## src/rtl/channel_mixer_pwm_if.sv

```systemverilog
// Interface bundle for channel_mixer_pwm: channel sample inputs, mix
// request/result signals and the PWM pin outputs.
// The master side drives samples and strobes; the slave side is the mixer.
interface channel_mixer_pwm_if #(
    parameter int NUM_CHANNELS = 4,
    parameter int SAMPLE_WIDTH = 9,
    parameter int ATTEN_WIDTH  = 2,
    parameter int PWM_WIDTH    = 10
) ();
    logic [NUM_CHANNELS*SAMPLE_WIDTH-1:0] i_samples;
    logic [NUM_CHANNELS-1:0]              i_mute;
    logic [NUM_CHANNELS*ATTEN_WIDTH-1:0]  i_atten;
    logic                                 i_sample_stb;
    logic                                 o_busy;
    logic [PWM_WIDTH-1:0]                 o_mix;
    logic                                 o_mix_valid;
    logic                                 o_clip;
    logic                                 o_pwm;
    logic                                 o_pwm_n;
    logic                                 o_cycle_end;

    modport master (
        output i_samples, i_mute, i_atten, i_sample_stb,
        input  o_busy, o_mix, o_mix_valid, o_clip, o_pwm, o_pwm_n, o_cycle_end
    );

    modport slave (
        input  i_samples, i_mute, i_atten, i_sample_stb,
        output o_busy, o_mix, o_mix_valid, o_clip, o_pwm, o_pwm_n, o_cycle_end
    );
endinterface

```

## src/rtl/channel_mixer_pwm.sv

```systemverilog
// N-channel audio mixer feeding a free-running PWM output stage.
// A sample strobe snapshots all channels; the mix is accumulated one
// channel per clock, saturated to PWM_WIDTH bits and handed to the PWM,
// which only adopts a new compare value at period wrap.
// Optional feature: define CHANNEL_MIXER_AVERAGE_EN to divide the sum by
// 2^$clog2(NUM_CHANNELS) before saturation (default: plain saturating sum).
module channel_mixer_pwm #(
    parameter int NUM_CHANNELS = 4,
    parameter int SAMPLE_WIDTH = 9,
    parameter int ATTEN_WIDTH  = 2,
    parameter int PWM_WIDTH    = 10
) (
    input logic                 i_clk,
    input logic                 i_rst_n,
    channel_mixer_pwm_if.slave  bus
);

    localparam int ACC_W     = SAMPLE_WIDTH + $clog2(NUM_CHANNELS) + 1;
    localparam int IDX_W     = (NUM_CHANNELS > 1) ? $clog2(NUM_CHANNELS) : 1;
    localparam int AVG_SHIFT = $clog2(NUM_CHANNELS);
    // Comparison width wide enough to hold both the sum and the PWM maximum.
    localparam int CMP_W     = (ACC_W > PWM_WIDTH) ? ACC_W : PWM_WIDTH + 1;
    localparam logic [IDX_W-1:0] LAST_IDX = IDX_W'(NUM_CHANNELS - 1);

    typedef enum logic [1:0] {IDLE, ACCUM, DONE} state_t;

    state_t state_q, state_d;

    logic [NUM_CHANNELS*SAMPLE_WIDTH-1:0] snap_samples;
    logic [NUM_CHANNELS-1:0]              snap_mute;
    logic [NUM_CHANNELS*ATTEN_WIDTH-1:0]  snap_atten;

    logic [IDX_W-1:0]        idx_q;
    logic [ACC_W-1:0]        acc_q;
    logic [PWM_WIDTH-1:0]    mix_q;
    logic                    mix_valid_q;
    logic                    clip_q;
    logic [PWM_WIDTH-1:0]    pending_cmp_q;
    logic [PWM_WIDTH-1:0]    active_cmp_q;
    logic [PWM_WIDTH-1:0]    pwm_cnt_q;

    logic                    start;
    logic                    done;
    logic                    last;
    logic [SAMPLE_WIDTH-1:0] cur_sample;
    logic [ATTEN_WIDTH-1:0]  cur_atten;
    logic [SAMPLE_WIDTH-1:0] term;
    logic [ACC_W-1:0]        scaled;
    logic                    sat;
    logic [PWM_WIDTH-1:0]    result;
    logic                    cycle_end;

    // Next-state and control decode for the mix sequencer.
    always_comb begin
        // NOTE: every variable gets a default first so no path can infer a latch.
        state_d = state_q;
        start   = 1'b0;
        done    = 1'b0;
        last    = (idx_q == LAST_IDX);
        case (state_q)
            IDLE: begin
                if (bus.i_sample_stb) begin
                    start   = 1'b1;
                    state_d = ACCUM;
                end
            end
            ACCUM: begin
                if (last) state_d = DONE;
            end
            DONE: begin
                done    = 1'b1;
                state_d = IDLE;
            end
            default: state_d = IDLE;
        endcase
    end

    // Sequencer state register; reset aborts any mix in progress.
    always_ff @(posedge i_clk) begin
        // NOTE: sequential state uses non-blocking assignments only, so every
        // flop samples pre-edge values regardless of statement order.
        if (!i_rst_n) state_q <= IDLE;
        else          state_q <= state_d;
    end

    // Snapshot of channel inputs taken when a mix starts.
    always_ff @(posedge i_clk) begin
        // NOTE: pure data registers, always loaded before being read, so they
        // carry no reset.
        if (start) begin
            snap_samples <= bus.i_samples;
            snap_mute    <= bus.i_mute;
            snap_atten   <= bus.i_atten;
        end
    end

    // Current channel contribution after mute and shift attenuation.
    always_comb begin
        cur_sample = snap_samples[idx_q*SAMPLE_WIDTH +: SAMPLE_WIDTH];
        cur_atten  = snap_atten[idx_q*ATTEN_WIDTH +: ATTEN_WIDTH];
        term       = snap_mute[idx_q] ? '0 : (cur_sample >> cur_atten);
    end

    // Final scaling and saturation of the accumulated sum.
    always_comb begin
`ifdef CHANNEL_MIXER_AVERAGE_EN
        scaled = acc_q >> AVG_SHIFT;
`else
        scaled = acc_q;
`endif
        sat    = CMP_W'(scaled) > CMP_W'({PWM_WIDTH{1'b1}});
        result = sat ? {PWM_WIDTH{1'b1}} : PWM_WIDTH'(scaled);
    end

    // Accumulator, channel index and registered mix result.
    always_ff @(posedge i_clk) begin
        if (!i_rst_n) begin
            idx_q         <= '0;
            acc_q         <= '0;
            mix_q         <= '0;
            mix_valid_q   <= 1'b0;
            clip_q        <= 1'b0;
            pending_cmp_q <= '0;
        end else begin
            mix_valid_q <= 1'b0;
            clip_q      <= 1'b0;
            if (start) begin
                idx_q <= '0;
                acc_q <= '0;
            end else if (state_q == ACCUM) begin
                acc_q <= acc_q + ACC_W'(term);
                idx_q <= last ? '0 : idx_q + 1'b1;
            end
            if (done) begin
                mix_q         <= result;
                mix_valid_q   <= 1'b1;
                clip_q        <= sat;
                pending_cmp_q <= result;
            end
        end
    end

    // Free-running PWM counter; compare is swapped only at period wrap.
    always_ff @(posedge i_clk) begin
        if (!i_rst_n) begin
            pwm_cnt_q    <= '0;
            active_cmp_q <= '0;
        end else begin
            pwm_cnt_q <= pwm_cnt_q + 1'b1;
            if (cycle_end) active_cmp_q <= pending_cmp_q;
        end
    end

    assign cycle_end       = (pwm_cnt_q == {PWM_WIDTH{1'b1}});
    assign bus.o_busy      = (state_q != IDLE);
    assign bus.o_mix       = mix_q;
    assign bus.o_mix_valid = mix_valid_q;
    assign bus.o_clip      = clip_q;
    assign bus.o_pwm       = (pwm_cnt_q < active_cmp_q);
    assign bus.o_pwm_n     = ~(pwm_cnt_q < active_cmp_q);
    assign bus.o_cycle_end = cycle_end;

endmodule

```

## src/flat_wrapper.sv

```systemverilog
// flat-port wrapper written by rule: the top's interface ports become plain ports
module channel_mixer_pwm_flat 
#(
    parameter int NUM_CHANNELS = 4,
    parameter int SAMPLE_WIDTH = 9,
    parameter int ATTEN_WIDTH  = 2,
    parameter int PWM_WIDTH    = 10
)
  (i_clk, i_rst_n, bus_i_samples, bus_i_mute, bus_i_atten, bus_i_sample_stb, bus_o_busy, bus_o_mix, bus_o_mix_valid, bus_o_clip, bus_o_pwm, bus_o_pwm_n, bus_o_cycle_end);
  channel_mixer_pwm_if #(.NUM_CHANNELS(NUM_CHANNELS), .SAMPLE_WIDTH(SAMPLE_WIDTH), .ATTEN_WIDTH(ATTEN_WIDTH), .PWM_WIDTH(PWM_WIDTH)) bus_i ();
  input logic i_clk;
  input logic i_rst_n;
  input wire logic [$bits(bus_i.i_samples)-1:0] bus_i_samples;
  input wire logic [$bits(bus_i.i_mute)-1:0] bus_i_mute;
  input wire logic [$bits(bus_i.i_atten)-1:0] bus_i_atten;
  input wire logic [$bits(bus_i.i_sample_stb)-1:0] bus_i_sample_stb;
  output wire logic [$bits(bus_i.o_busy)-1:0] bus_o_busy;
  output wire logic [$bits(bus_i.o_mix)-1:0] bus_o_mix;
  output wire logic [$bits(bus_i.o_mix_valid)-1:0] bus_o_mix_valid;
  output wire logic [$bits(bus_i.o_clip)-1:0] bus_o_clip;
  output wire logic [$bits(bus_i.o_pwm)-1:0] bus_o_pwm;
  output wire logic [$bits(bus_i.o_pwm_n)-1:0] bus_o_pwm_n;
  output wire logic [$bits(bus_i.o_cycle_end)-1:0] bus_o_cycle_end;
  assign bus_i.i_samples = bus_i_samples;
  assign bus_i.i_mute = bus_i_mute;
  assign bus_i.i_atten = bus_i_atten;
  assign bus_i.i_sample_stb = bus_i_sample_stb;
  assign bus_o_busy = bus_i.o_busy;
  assign bus_o_mix = bus_i.o_mix;
  assign bus_o_mix_valid = bus_i.o_mix_valid;
  assign bus_o_clip = bus_i.o_clip;
  assign bus_o_pwm = bus_i.o_pwm;
  assign bus_o_pwm_n = bus_i.o_pwm_n;
  assign bus_o_cycle_end = bus_i.o_cycle_end;
  channel_mixer_pwm #(.NUM_CHANNELS(NUM_CHANNELS), .SAMPLE_WIDTH(SAMPLE_WIDTH), .ATTEN_WIDTH(ATTEN_WIDTH), .PWM_WIDTH(PWM_WIDTH)) u_core (.i_clk(i_clk), .i_rst_n(i_rst_n), .bus(bus_i));
endmodule
```

## config.mk

```make
export PLATFORM = ihp-sg13g2
export DESIGN_NAME = channel_mixer_pwm_flat
export DESIGN_NICKNAME = d
export VERILOG_FILES = /design/src/rtl/channel_mixer_pwm_if.sv /design/src/rtl/channel_mixer_pwm.sv /design/src/flat_wrapper.sv
export SDC_FILE = /design/constraint.sdc
export NUM_CORES = 1
export LEC_CHECK = 0
export ABC_AREA = 1
export ABC_CLOCK_PERIOD_IN_PS = 2500
export BUFFER_PORTS_ARGS = -buffer_cell sg13g2_buf_2
export CAP_MARGIN = 20
export CORE_MARGIN = 25
export CORE_UTILIZATION = 45
export CTS_CLUSTER_DIAMETER = 80
export DETAILED_ROUTE_END_ITERATION = 10
export GPL_ROUTABILITY_DRIVEN = 0
export PLACE_DENSITY = 0.74
export RECOVER_POWER = 25
export SYNTH_ARGS = -nofsm -noshare
export SYNTH_HDL_FRONTEND = slang
export SYNTH_SLANG_ARGS = --single-unit
```

## constraint.sdc

```tcl
create_clock -name i_clk -period 2.5 [get_ports i_clk]
set_input_delay 0.5 -clock i_clk [delete_from_list [all_inputs] [get_ports i_clk]]
set_output_delay 0.5 -clock i_clk [all_outputs]
set_load 0.02 [all_outputs]
```

; Yosys cells after proc, flatten, opt, wreduce, memory -nomap -nowiden
; Cells that the tools add are included.
[totals]
regBits = 96
in_bits = 51
out_inout_bits = 16
wordCells = 46
[classes]
add_sub_neg = 3
n_mul = 1
magnitude_cmp = 3
n_eq_ne = 6
shift = 3
n_mux = 12
bitwise = 2
n_reduce_logical = 5
[op_table]
columns = cell, n
row1 = $shiftx 36x7->9, 1
row2 = $add 12x9->12, 1
row3 = $gt 12x10->1 const B, 1
row4 = $add 10x1->10 const B, 1
row5 = $eq 10x10->1 const B, 1
row6 = $lt 10x10->1, 1
row7 = $mux 10, 1
row8 = $mux 9, 1
row9 = $shr 9x2->9, 1
row10 = $shiftx 8x4->2, 1
row11 = $mul 2x4->6 const B, 1
row12 = $mux 2, 3
row13 = $mux 1, 5
row14 = $eq 2x2->1 const B, 2
row15 = $pmux 2 s2, 1
row16 = $reduce_and 2->1, 2
row17 = $lt 2x3->1 const B, 1
row18 = $add 2x1->2 const B, 1
row19 = $bmux 1 s2, 1
row20 = $eq 2x1->1 const B, 1
row21 = $logic_not 2->1, 1
row22 = $ne 2x1->1 const B, 1
row23 = $ne 2x2->1 const B, 1
row24 = $not 1->1, 2
row25 = 2 further kinds, 2

; Longest topological paths before layout
; Gate-level depths: netlist of the first run.
[logic_depth]
word_depth = 5
mapped_depth = 24
ltp_nobuf = 23

; Worst setup path before layout of the first run
; OpenSTA, ideal clock, no wires.
[synth_timing]
path_type = register to register
from = register u_core.idx_q[1]
to = register u_core.acc_q[11]
arrival_ns = 1.796
slack_ns = 0.584
path_stages_with_launch = 24
synth_period_minus_slack_ns = 1.916
cell_sequence = dfrbpq_1 -> buf_16 -> nand2_2 -> nor2b_2 -> nand2b_1 -> nor2_1 -> nor2_2 -> nand3_1 -> nand2_1 -> nand2_2 -> o21ai_1 -> nand2_2 -> nand2_2 -> nand2_2 -> nand2_2 -> nand2_2 -> nand2_2 -> nand2_2 -> nand3_1 -> nand3_1 -> nand2_2 -> nand3_1 -> nand2b_2 -> nor2b_2
[synth_via]
elab_chain_len = 5
[synth_lines]
columns = element, line
row1 = "start, declared", channel_mixer_pwm.sv:33  ; logic [IDX_W-1:0] idx_q;
row2 = "start signal, assigned", channel_mixer_pwm.sv:132  ; idx_q <= last ? '0 : idx_q + 1'b1;
row3 = $mul 2x4->6, channel_mixer_pwm.sv:99  ; cur_sample = snap_samples[idx_q*SAMPLE_WIDTH +: SAMPLE_WIDTH];
row4 = $shiftx 36x7->9, channel_mixer_pwm.sv:99
row5 = $shr 9x2->9, channel_mixer_pwm.sv:101  ; term = snap_mute[idx_q] ? '0 : (cur_sample >> cur_atten);
row6 = $mux 9 *, channel_mixer_pwm.sv:101
row7 = $add 12x9->12 *, channel_mixer_pwm.sv:131  ; acc_q <= acc_q + ACC_W'(term);
row8 = "end signal, assigned", channel_mixer_pwm.sv:131
row9 = "end, declared", channel_mixer_pwm.sv:34  ; logic [ACC_W-1:0] acc_q;
; Every way passes the cells marked *; elsewhere a longest branch is shown, timed or not. The select of a mux whose other input is x is not followed.
; A chain may end at the register's enable or synchronous reset.

; Worst setup path in the final report of the first run
[layout_timing]
from = register u_core.idx_q[0]
to = register u_core.acc_q[11]
; The elaborated chain is that of the path after synthesis.

==> results.md, run 1 <==
- Synth area leader: dfrbpq_1
- CP max FO: 8
- # Taps: 0
- Post-Layout Cell Count: 714
- Metal4 routed wirelength: 465 um
- Synth-to-layout area growth: 22.1%
- Crit path DAT: 2.41 ns
- IO Count: 67
- Post-synth top area share: 52.8%
- Pwr dens: 373 mW/mm^2
- Nets: 767
- First drt pass iteration count: 4
- Wire length on Metal2: 8.68 mm
- Critical Path Start: u_core.idx_q[0]
- # DRC: 0
- Crit path launch type: register
- Crit end category: register
- Setup ws final: 0.259 ns
- Die Width: 191 um
- Top cells by count, synth: dfrbpq_1, nor2_1, nand2_1, inv_1, mux2_1
- WL per Instance: 22.2 um
- Peak Freq: 446 MHz
- Clock Path Buffers: 2
- Cell variety after synth: 31
- Reg clk slew, reported paths: 0.03 ns
- WL Metal3: 6.70 mm
- Setup TNS Final: 0 ns
- Largest cells by area after synthesis: dfrbpq_1, mux2_1, nor2_1
- Clock skew: 0.00479 ns
- Vias/cell: 5.38
- Post-synthesis cell area: 0.00891 sq mm
- Type of the worst setup path: register to register
- Die area: 0.0364 sq mm
- Worst slack, placed: 0.243 ns
- Fraction of layout cells with a size suffix above 1: 15.1%
- Worst skew pair latency: 0.29 ns
- CP max stage delay: 0.31 ns
- Initial antenna violation count: 0
- Failing checks: fanout limit
- Starting Density: 46.7%
- DP Wirelength: 12.9 mm
- Syn Inst Count: 526
- Maximum vdd drop: 5.64 mV
- Drt total wl: 15.8 mm
- R2r startpoint: u_core.idx_q[0]
- Fillers: 1,035
- Critical Path RT: 2.67 ns
- Seq/Total Area, Yosys: 52.8%
- Number of max-cap violations: 0
- ANT cells: 0
- Final ANT Viol Nets: 0
- Most frequent cell after synthesis: dfrbpq_1
- Largest net degree at the start of global routing: 17
- Core area: 0.0191 sq mm
- CTS tree: built
- Vias: 3,840
- Cell mode on critical path: nand2_2
- Clk sink count: 96
- Vias in the first global route: 3,953
- Global Route Usage Sum: 6.02%
- CTS H-Tree Depth: 4
- Status: finished, violations left
- Synthesized area per cell: 16.9 sq um
- Pwr Total: 4.06 mW
- Ys flop type: dfrbpq_1
- Port Buffers: 66
- Worst-margin pin slew: 0.232 ns
- Final setup viols: 0
- Slew Limit Headroom: 90.7%
- Hold Crit Start: u_core.pwm_cnt_q[0]
- Pleak: 573 nW
- Iteration-0 DRC Markers: 159
- Global-route wire length before repair: 24.9 mm
- Total CTS buffers: 17
- HP Class: register to register
- Syn. warnings: 1
- Grt ovf: 0
- Final period utilization: 89.6%
- Critical-path top delay cell: dfrbpq_1
- Unrepaired setup endpoints after global routing: false
- Post-synthesis register bit count: 96
- Min cycle time layout: 2.24 ns
- Final Hold Fails: 0
- Critical Path, Cell by Cell: buf_2, nand2_1, nand3_1, nand2_2, nor2_2, buf_1, nand3_1, nand2_1, nor2_1, o21ai_1, nand2_2, nand2_2, nand2_2, nand2_2, nand2_2, nand2_2, nand2_2, nand3_1, nand3_1, nand2_2, nand3_1, nand2b_2, nor2b_2
- Max Slew Vio Count: 0
- DP Cell Count: 694
- Pins over their fanout limit: 1
- FP Rows: 36
- Die Ht: 191 um
- Root Driver: buf_8
metal layers:
metal / global-route usage, % / share of wire [%]
Metal5: 0 / 0
Metal2: 15.4 / 55
Metal3: 9.33 / 42
Metal4: 0.0734 / 2.9
through the flow:
step	instance area, sq um	util [%]	hold WS (ns)
after floorplan	9600	-	0.260
after global placement	10100	52.9	0.277
after detailed placement	10100	52.9	0.279
after CTS	10800	56.8	0.288
after global routing	10900	57.1	0.301
final	10900	57.1	0.283
where the power goes:
group	internal [mW]	switching, mW	total, mW
combinational	0.183	0.207	0.390
clock	0.956	0.434	1.39
sequential	2.22	0.0591	2.28
layout by cell type (no fill, tap or decap), types with 2 or more instances in the layout:
| cell type | instances |
|---|---|
| buf_2 | 64 |
| nand2b_1 | 6 |
| dfrbpq_1 | 95 |
| nor2_2 | 6 |
| nand3_1 | 18 |
| buf_8 | 2 |
| tiehi | 96 |
| a22oi_1 | 5 |
| inv_1 | 44 |
| nor2b_2 | 3 |
| xnor2_1 | 6 |
| buf_16 | 16 |
| a221oi_1 | 7 |
| o21ai_1 | 38 |
| buf_1 | 33 |
| mux2_1 | 43 |
| nand2_1 | 58 |
| a21oi_1 | 37 |
| nand2_2 | 13 |
| nor3_1 | 29 |
| xor2_1 | 7 |
| and2_1 | 4 |
| nor2b_1 | 5 |
| nor2_1 | 69 |
| a21o_1 | 4 |
repair_timing:
item	4_1_cts	5_1_grt
hold buffers	0	0
resized for setup	0	4
setup buffers	0	3
endpoints found under the setup margin	0	3
path summary, 6_finish.rpt:
kind / depth (start not counted) / slack (ns) / endpoint
setup reg to reg: 23 / 0.26 / u_core.acc_q[11]
hold reg to reg: 1 / 0.28 / u_core.pwm_cnt_q[0]
hold / removal: 1 / 0.28 / u_core.pwm_cnt_q[0]
setup / recovery: 23 / 0.26 / u_core.acc_q[11]
worst max-delay path, delay by kind of cell, from the launching register on:
kind            cells  cell delay [ns]
flops               1             0.31
simple gates       20             1.33
buf+inv             2             0.34
compound gates      1             0.15
flip-flops by register name, summed over array words and instances, names as in the netlist, 2 cells and up:
register	flops
u_core.acc_q	12
u_core.active_cmp_q	10
u_core.idx_q	2
u_core.pending_cmp_q	10
u_core.pwm_cnt_q	10
u_core.snap_atten	8
u_core.snap_mute	4
u_core.snap_samples	36
u_core.state_q	2
logic make-up (layout without fill, tap and decap cells):
kind of cell,count (synthesis),in the layout,share of synthesized area [%]
AOI/OAI and AO/OA,91,91,9.96
and+or+nand+nor,214,214,19.8
DFF,96,96,52.8
muxes,43,43,8.76
other,1,96,0.0815
buffers and inverters,68,161,6.56
xor gates and xnor gates,13,13,2.12
final cells by class:
type                    instances  area, sq um  share of cell area [%]
multi-input cells             361         3620                    33.3
inverters                      46          269                    2.47
flip-flops and latches         96         4700                    43.2
clock buffers                  17          749                    6.89
tie cells                      96          697                    6.40
repair buffers                 98          844                    7.75
No activity file was read; power rests on OpenSTA's default activity.
==> run 2: changes to the inputs <==
REMOVE_ABC_BUFFERS = 1   (was default)
==> results.md, run 2 (synthesis results as in run 1) <==
- Vias: 3,790 (was 3,840)
- Type of the worst setup path: register to register (unchanged)
- # DRC: 0 (unchanged)
- WL per Instance: 21.4 um (was 22.2 um)
- Reg clk slew, reported paths: 0.03 ns (about the same)
- Fraction of layout cells with a size suffix above 1: 14.9% (was 15.1%)
- Starting Density: 46.7% (unchanged)
- Pwr dens: 373 mW/mm^2 (about the same)
- Final period utilization: 92.9% (was 89.6%)
- Critical Path RT: 2.68 ns (was 2.67 ns)
- Total setup buffers inserted after CTS: 0 (unchanged)
- DP Cell Count: 696 (was 694)
- Crit end category: register (unchanged)
- Die Width: 191 um (unchanged)
- Worst-margin pin slew: 0.267 ns (was 0.232 ns)
- Iteration-0 DRC Markers: 193 (was 159)
- Clk sink count: 96 (unchanged)
- Slew Limit Headroom: 89.3% (was 90.7%)
- Nets: 766 (was 767)
- Most frequent cells in the layout: tiehi, dfrbpq_1, nor2_1 (unchanged)
- Final ANT Viol Nets: 0 (unchanged)
- Status: finished, violations left (unchanged)
- # Taps: 0 (unchanged)
- Die Ht: 191 um (unchanged)
- Post-Layout Cell Count: 713 (was 714)
- Global-route wire length before repair: 24.8 mm (was 24.9 mm)
- Core area: 0.0191 sq mm (unchanged)
- Synth-to-layout area growth: 21.8% (was 22.1%)
- Largest net degree at the start of global routing: 17 (unchanged)
- Pins over their fanout limit: 1 (unchanged)
- IO Count: 67 (unchanged)
- Port Buffers: 66 (unchanged)
- Unrepaired setup endpoints after global routing: false (unchanged)
- Cell mode on critical path: nand2_2 (unchanged)
- CP max FO: 7 (was 8)
- Vias in the first global route: 3,925 (was 3,953)
- Setup TNS Final: 0 ns (unchanged)
- Critical Path, Cell by Cell: buf_1, buf_1, buf_1, nand3_1, nand2_1, nor2_1, nand2_1, nand3_1, nand2_1, nand2_2, o21ai_1, nand2_2, nand2_2, nand2_2, nand2_2, nand2_2, nand2_2, nand2_2, nand3_1, nand3_1, nand2_2, nand3_1, nand2b_2, nor2b_2 (was buf_2, nand2_1, nand3_1, nand2_2, nor2_2, buf_1, nand3_1, nand2_1, nor2_1, o21ai_1, nand2_2, nand2_2, nand2_2, nand2_2, nand2_2, nand2_2, nand2_2, nand3_1, nand3_1, nand2_2, nand3_1, nand2b_2, nor2b_2)
- CTS tree: built (unchanged)
- FP Rows: 36 (unchanged)
- Crit path DAT: 2.50 ns (was 2.41 ns)
- Pleak: 575 nW (was 573 nW)
- Global Route Usage Sum: 5.93% (was 6.02%)
- Die area: 0.0364 sq mm (unchanged)
- DP Wirelength: 12.4 mm (was 12.9 mm)
- HP Class: register to register (unchanged)
- Grt ovf: 0 (unchanged)
- ANT cells: 0 (unchanged)
- Maximum vdd drop: 5.54 mV (was 5.64 mV)
- Final Hold Fails: 0 (unchanged)
- Worst skew pair latency: 0.30 ns (was 0.29 ns)
- CP max stage delay: 0.28 ns (was 0.31 ns)
- Vias/cell: 5.32 (was 5.38)
- Clock skew: 0.00576 ns (was 0.00479 ns)
- Dpl cell area: 0.0101 sq mm (about the same)
- Failing checks: fanout limit (unchanged)
- Most common cell after layout, fill and taps aside: tiehi (unchanged)
- Final setup viols: 0 (unchanged)
- Min cycle time layout: 2.32 ns (was 2.24 ns)
- Initial antenna violation count: 0 (unchanged)
- CTS H-Tree Depth: 4 (unchanged)
- Design area: 0.0109 sq mm (about the same)
- Pwr Total: 4.05 mW (was 4.06 mW)
- First drt pass iteration count: 4 (unchanged)
- Root Driver: buf_8 (unchanged)
- Max reg flops: 36 (unchanged)
- Drt total wl: 15.3 mm (was 15.8 mm)
- Total CTS buffers: 17 (unchanged)
- Biggest register: u_core.snap_samples (unchanged)
- Max Slew Vio Count: 0 (unchanged)
- Critical-path top delay cell: dfrbpq_1 (unchanged)
- Clock Path Buffers: 2 (unchanged)
- Top Registers: u_core.snap_samples (36), u_core.acc_q (12) (unchanged)
- Peak Freq: 431 MHz (was 446 MHz)
- Crit path launch type: register (unchanged)
- Number of max-cap violations: 0 (unchanged)
## run 2: metrics by stage
stage          util, %  hold WS [ns]  setup WS, ns
2_1_floorplan        -         0.260         0.294
3_3_place_gp      53.0         0.280         0.293
3_5_place_dp      53.0         0.280         0.207
4_1_cts           56.9         0.290         0.188
5_1_grt           56.9         0.304        0.0299
6_report          56.9         0.284         0.177
## run 2: cell type report
cell class | count | area (sq um)
tie cells | 96 | 697
inverters | 46 | 269
fillers | 1036 | 8220
clock buffers | 17 | 749
repair buffers | 97 | 822
multi-input cells | 361 | 3610
flip-flops and latches | 96 | 4700
## run 2: worst max-delay path, delay by kind of cell, from the launching register on
kind	cells	cell delay (ns)
flip-flops	1	0.28
AO/OA/AOI/OAI	1	0.17
buffers and inverters	3	0.47
AND/OR/NAND/NOR	20	1.31
## run 2: worst paths after layout
path,startpoint,to,cells past startpoint,slack (ns)
hold reg to reg,u_core.pwm_cnt_q[0],u_core.pwm_cnt_q[0],1,0.28
setup reg to reg,u_core.idx_q[1],u_core.acc_q[11],24,0.18
hold / removal,u_core.pwm_cnt_q[0],u_core.pwm_cnt_q[0],1,0.28
setup / recovery,u_core.idx_q[1],u_core.acc_q[11],24,0.18
## run 2: repair_timing
item	CTS	global route
hold buffers	0	0
setup endpoints to repair	0	2
gates resized for setup	0	1
## run 2: layer usage
layer | wire length (um) | up-vias | global-route usage, %
Metal5 | 11 | - | 0
Metal4 | 254 | 4 | 0
Metal3 | 6720 | 64 | 9.44
Metal2 | 8300 | 1612 | 14.8
Metal1 | - | 2110 | -
## run 2: power by group
part	switching (mW)	internal [mW]
combinational	0.199	0.182
clock	0.436	0.956
sequential	0.0565	2.22
total	0.692	3.36
==> run 3: changes to the inputs <==
PLACE_DENSITY = 0.71   (was 0.74)
==> results.md, run 3 (synthesis results as in run 1) <==
- Maximum vdd drop: 4.08 mV (was 5.54 mV)
- Die area: 0.0364 sq mm (unchanged)
- Vias: 3,835 (was 3,790)
- Critical Path RT: 2.67 ns (was 2.68 ns)
- Max Slew Vio Count: 0 (unchanged)
- CTS H-Tree Depth: 4 (unchanged)
- Fraction of layout cells with a size suffix above 1: 15.0% (was 14.9%)
- Drt total wl: 15.4 mm (was 15.3 mm)
- DP Cell Count: 698 (was 696)
- Nets: 768 (was 766)
- R2R setup slack: 0.27 ns (was 0.18 ns)
- CP max FO: 8 (was 7)
- Crit path DAT: 2.40 ns (was 2.50 ns)
- Core area: 0.0191 sq mm (unchanged)
- Cell mode on critical path: nand2_2 (unchanged)
- Crit path launch type: register (unchanged)
- Iteration-0 DRC Markers: 200 (was 193)
- Hold slack final: 0.290 ns (was 0.284 ns)
- Critical Path, Cell by Cell: buf_1, buf_1, nor2_1, nor3_1, nor2_1, nand2_1, nand3_1, nand2_1, nand2_2, o21ai_1, nand2_2, nand2_2, nand2_2, nand2_2, nand2_2, nand2_2, nand2_2, nand3_1, nand3_1, nand2_2, nand3_1, nand2b_2, nor2b_2 (was buf_1, buf_1, buf_1, nand3_1, nand2_1, nor2_1, nand2_1, nand3_1, nand2_1, nand2_2, o21ai_1, nand2_2, nand2_2, nand2_2, nand2_2, nand2_2, nand2_2, nand2_2, nand3_1, nand3_1, nand2_2, nand3_1, nand2b_2, nor2b_2)
- Clk sink count: 96 (unchanged)
- Post-Layout Cell Count: 715 (was 713)
- FP Rows: 36 (unchanged)
- Final Hold Fails: 0 (unchanged)
- Pwr Total: 4.07 mW (was 4.05 mW)
- # DRC: 0 (unchanged)
- Clock Path Buffers: 2 (unchanged)
- Largest net degree at the start of global routing: 17 (unchanged)
- Critical-path top delay cell: dfrbpq_2 (was dfrbpq_1)
- Pins over their fanout limit: 1 (unchanged)
- Final ANT Viol Nets: 0 (unchanged)
- Type of the worst setup path: register to register (unchanged)
- Most common cell after layout, fill and taps aside: tiehi (unchanged)
- Grt ovf: 0 (unchanged)
- Most frequent cells in the layout: tiehi, dfrbpq_1, nor2_1 (unchanged)
- Clock skew: 0.00824 ns (was 0.00576 ns)
- Port Buffers: 66 (unchanged)
- Peak Freq: 449 MHz (was 431 MHz)
- Worst skew pair latency: 0.30 ns (about the same)
- Worst path bufs/invs: 2 (was 3)
- CTS tree: built (unchanged)
- Util after Layout: 57.0% (was 56.9%)
- Total CTS buffers: 17 (unchanged)
- Unrepaired setup endpoints after global routing: false (unchanged)
- WL per Instance: 21.5 um (was 21.4 um)
- Total setup buffers inserted after CTS: 0 (unchanged)
- Vias/cell: 5.36 (was 5.32)
- CP delay by family, top: simple AND/OR/NAND/NOR gates (unchanged)
- Reg clk slew, reported paths: 0.03 ns (about the same)
- Top Registers: u_core.snap_samples (36), u_core.acc_q (12) (unchanged)
- Dpl cell area: 0.0101 sq mm (about the same)
- Final period utilization: 89.1% (was 92.9%)
- # Taps: 0 (unchanged)
- Root Driver: buf_8 (unchanged)
- Crit end category: register (unchanged)
- Setup ws final: 0.274 ns (was 0.177 ns)
- Die Ht: 191 um (unchanged)
- Number of max-cap violations: 0 (unchanged)
- Max reg flops: 36 (unchanged)
- ANT cells: 0 (unchanged)
- Global Route Usage Sum: 5.92% (was 5.93%)
- Fillers: 1,036 (unchanged)
- Status: finished, violations left (unchanged)
- Biggest register: u_core.snap_samples (unchanged)
- Pwr dens: 374 mW/mm^2 (was 373 mW/mm^2)
- Design area: 0.0109 sq mm (about the same)
- Failing checks: fanout limit (unchanged)
- First drt pass iteration count: 4 (unchanged)
- DP Wirelength: 12.6 mm (was 12.4 mm)
- Slew Limit Headroom: 91.2% (was 89.3%)
- Vias in the first global route: 3,896 (was 3,925)
- Initial antenna violation count: 0 (unchanged)
- Global-route wire length before repair: 24.5 mm (was 24.8 mm)
- Pleak: 575 nW (about the same)
- CP max stage delay: 0.26 ns (was 0.28 ns)
- Final setup viols: 0 (unchanged)
- Synth-to-layout area growth: 22.0% (was 21.8%)
- Setup TNS Final: 0 ns (unchanged)
- Worst slack, placed: 0.201 ns (was 0.207 ns)
- HP Class: register to register (unchanged)
- Min cycle time layout: 2.23 ns (was 2.32 ns)
- Worst-margin pin slew: 0.220 ns (was 0.267 ns)
- Starting Density: 46.7% (unchanged)
- IO Count: 67 (unchanged)
- Die Width: 191 um (unchanged)
-- run 3: metal layers --
layer	GRT usage, %	wire, um	vias to the layer above	part of all wire, %
Metal5	0	0	-	0
Metal4	0	380	0	2.5
Metal3	9.22	6640	104	43
Metal2	15.1	8370	1622	54
Metal1	-	-	2109	-
-- run 3: area by class of cell --
| cell class | count | area, sq um | area share, % |
|---|---|---|---|
| Sequential cell | 96 | 4710 | 43.3 |
| Tie cell | 96 | 697 | 6.41 |
| Timing Repair Buffer | 99 | 836 | 7.69 |
| Inverter | 46 | 269 | 2.47 |
| Clock buffer | 17 | 749 | 6.89 |
| Multi-Input combinational cell | 361 | 3610 | 33.2 |
-- run 3: final timing paths --
check,from,end,cells past startpoint
min reg2reg,u_core.pwm_cnt_q[0],u_core.pwm_cnt_q[0],1
max reg2reg,u_core.idx_q[0],u_core.acc_q[11],23
max,u_core.idx_q[0],u_core.acc_q[11],23
min,u_core.pwm_cnt_q[0],u_core.pwm_cnt_q[0],1
-- run 3: worst reg2reg max path, stage delays in order (launching register included) --
cell and delay [ns]:
dfrbpq_2 0.26, buf_1 0.15, buf_1 0.17, nor2_1 0.07, nor3_1 0.10, nor2_1 0.06, nand2_1 0.05, nand3_1 0.12
nand2_1 0.07, nand2_2 0.06, o21ai_1 0.16, nand2_2 0.08, nand2_2 0.05, nand2_2 0.05, nand2_2 0.04, nand2_2 0.05
nand2_2 0.04, nand2_2 0.05, nand3_1 0.05, nand3_1 0.10, nand2_2 0.07, nand3_1 0.11, nand2b_2 0.05, nor2b_2 0.10
-- run 3: power breakdown --
| part | total [mW] | switching (mW) | internal (mW) |
|---|---|---|---|
| sequential | 2.28 | 0.0578 | 2.22 |
| clock | 1.40 | 0.444 | 0.957 |
| combinational | 0.384 | 0.201 | 0.183 |
| total | 4.07 | 0.703 | 3.36 |
-- run 3: timing repair --
item                                    in CTS  in global routing
hold buffers                                 0                  0
endpoints found under the setup margin       0                  1
gates resized for setup                      0                  2
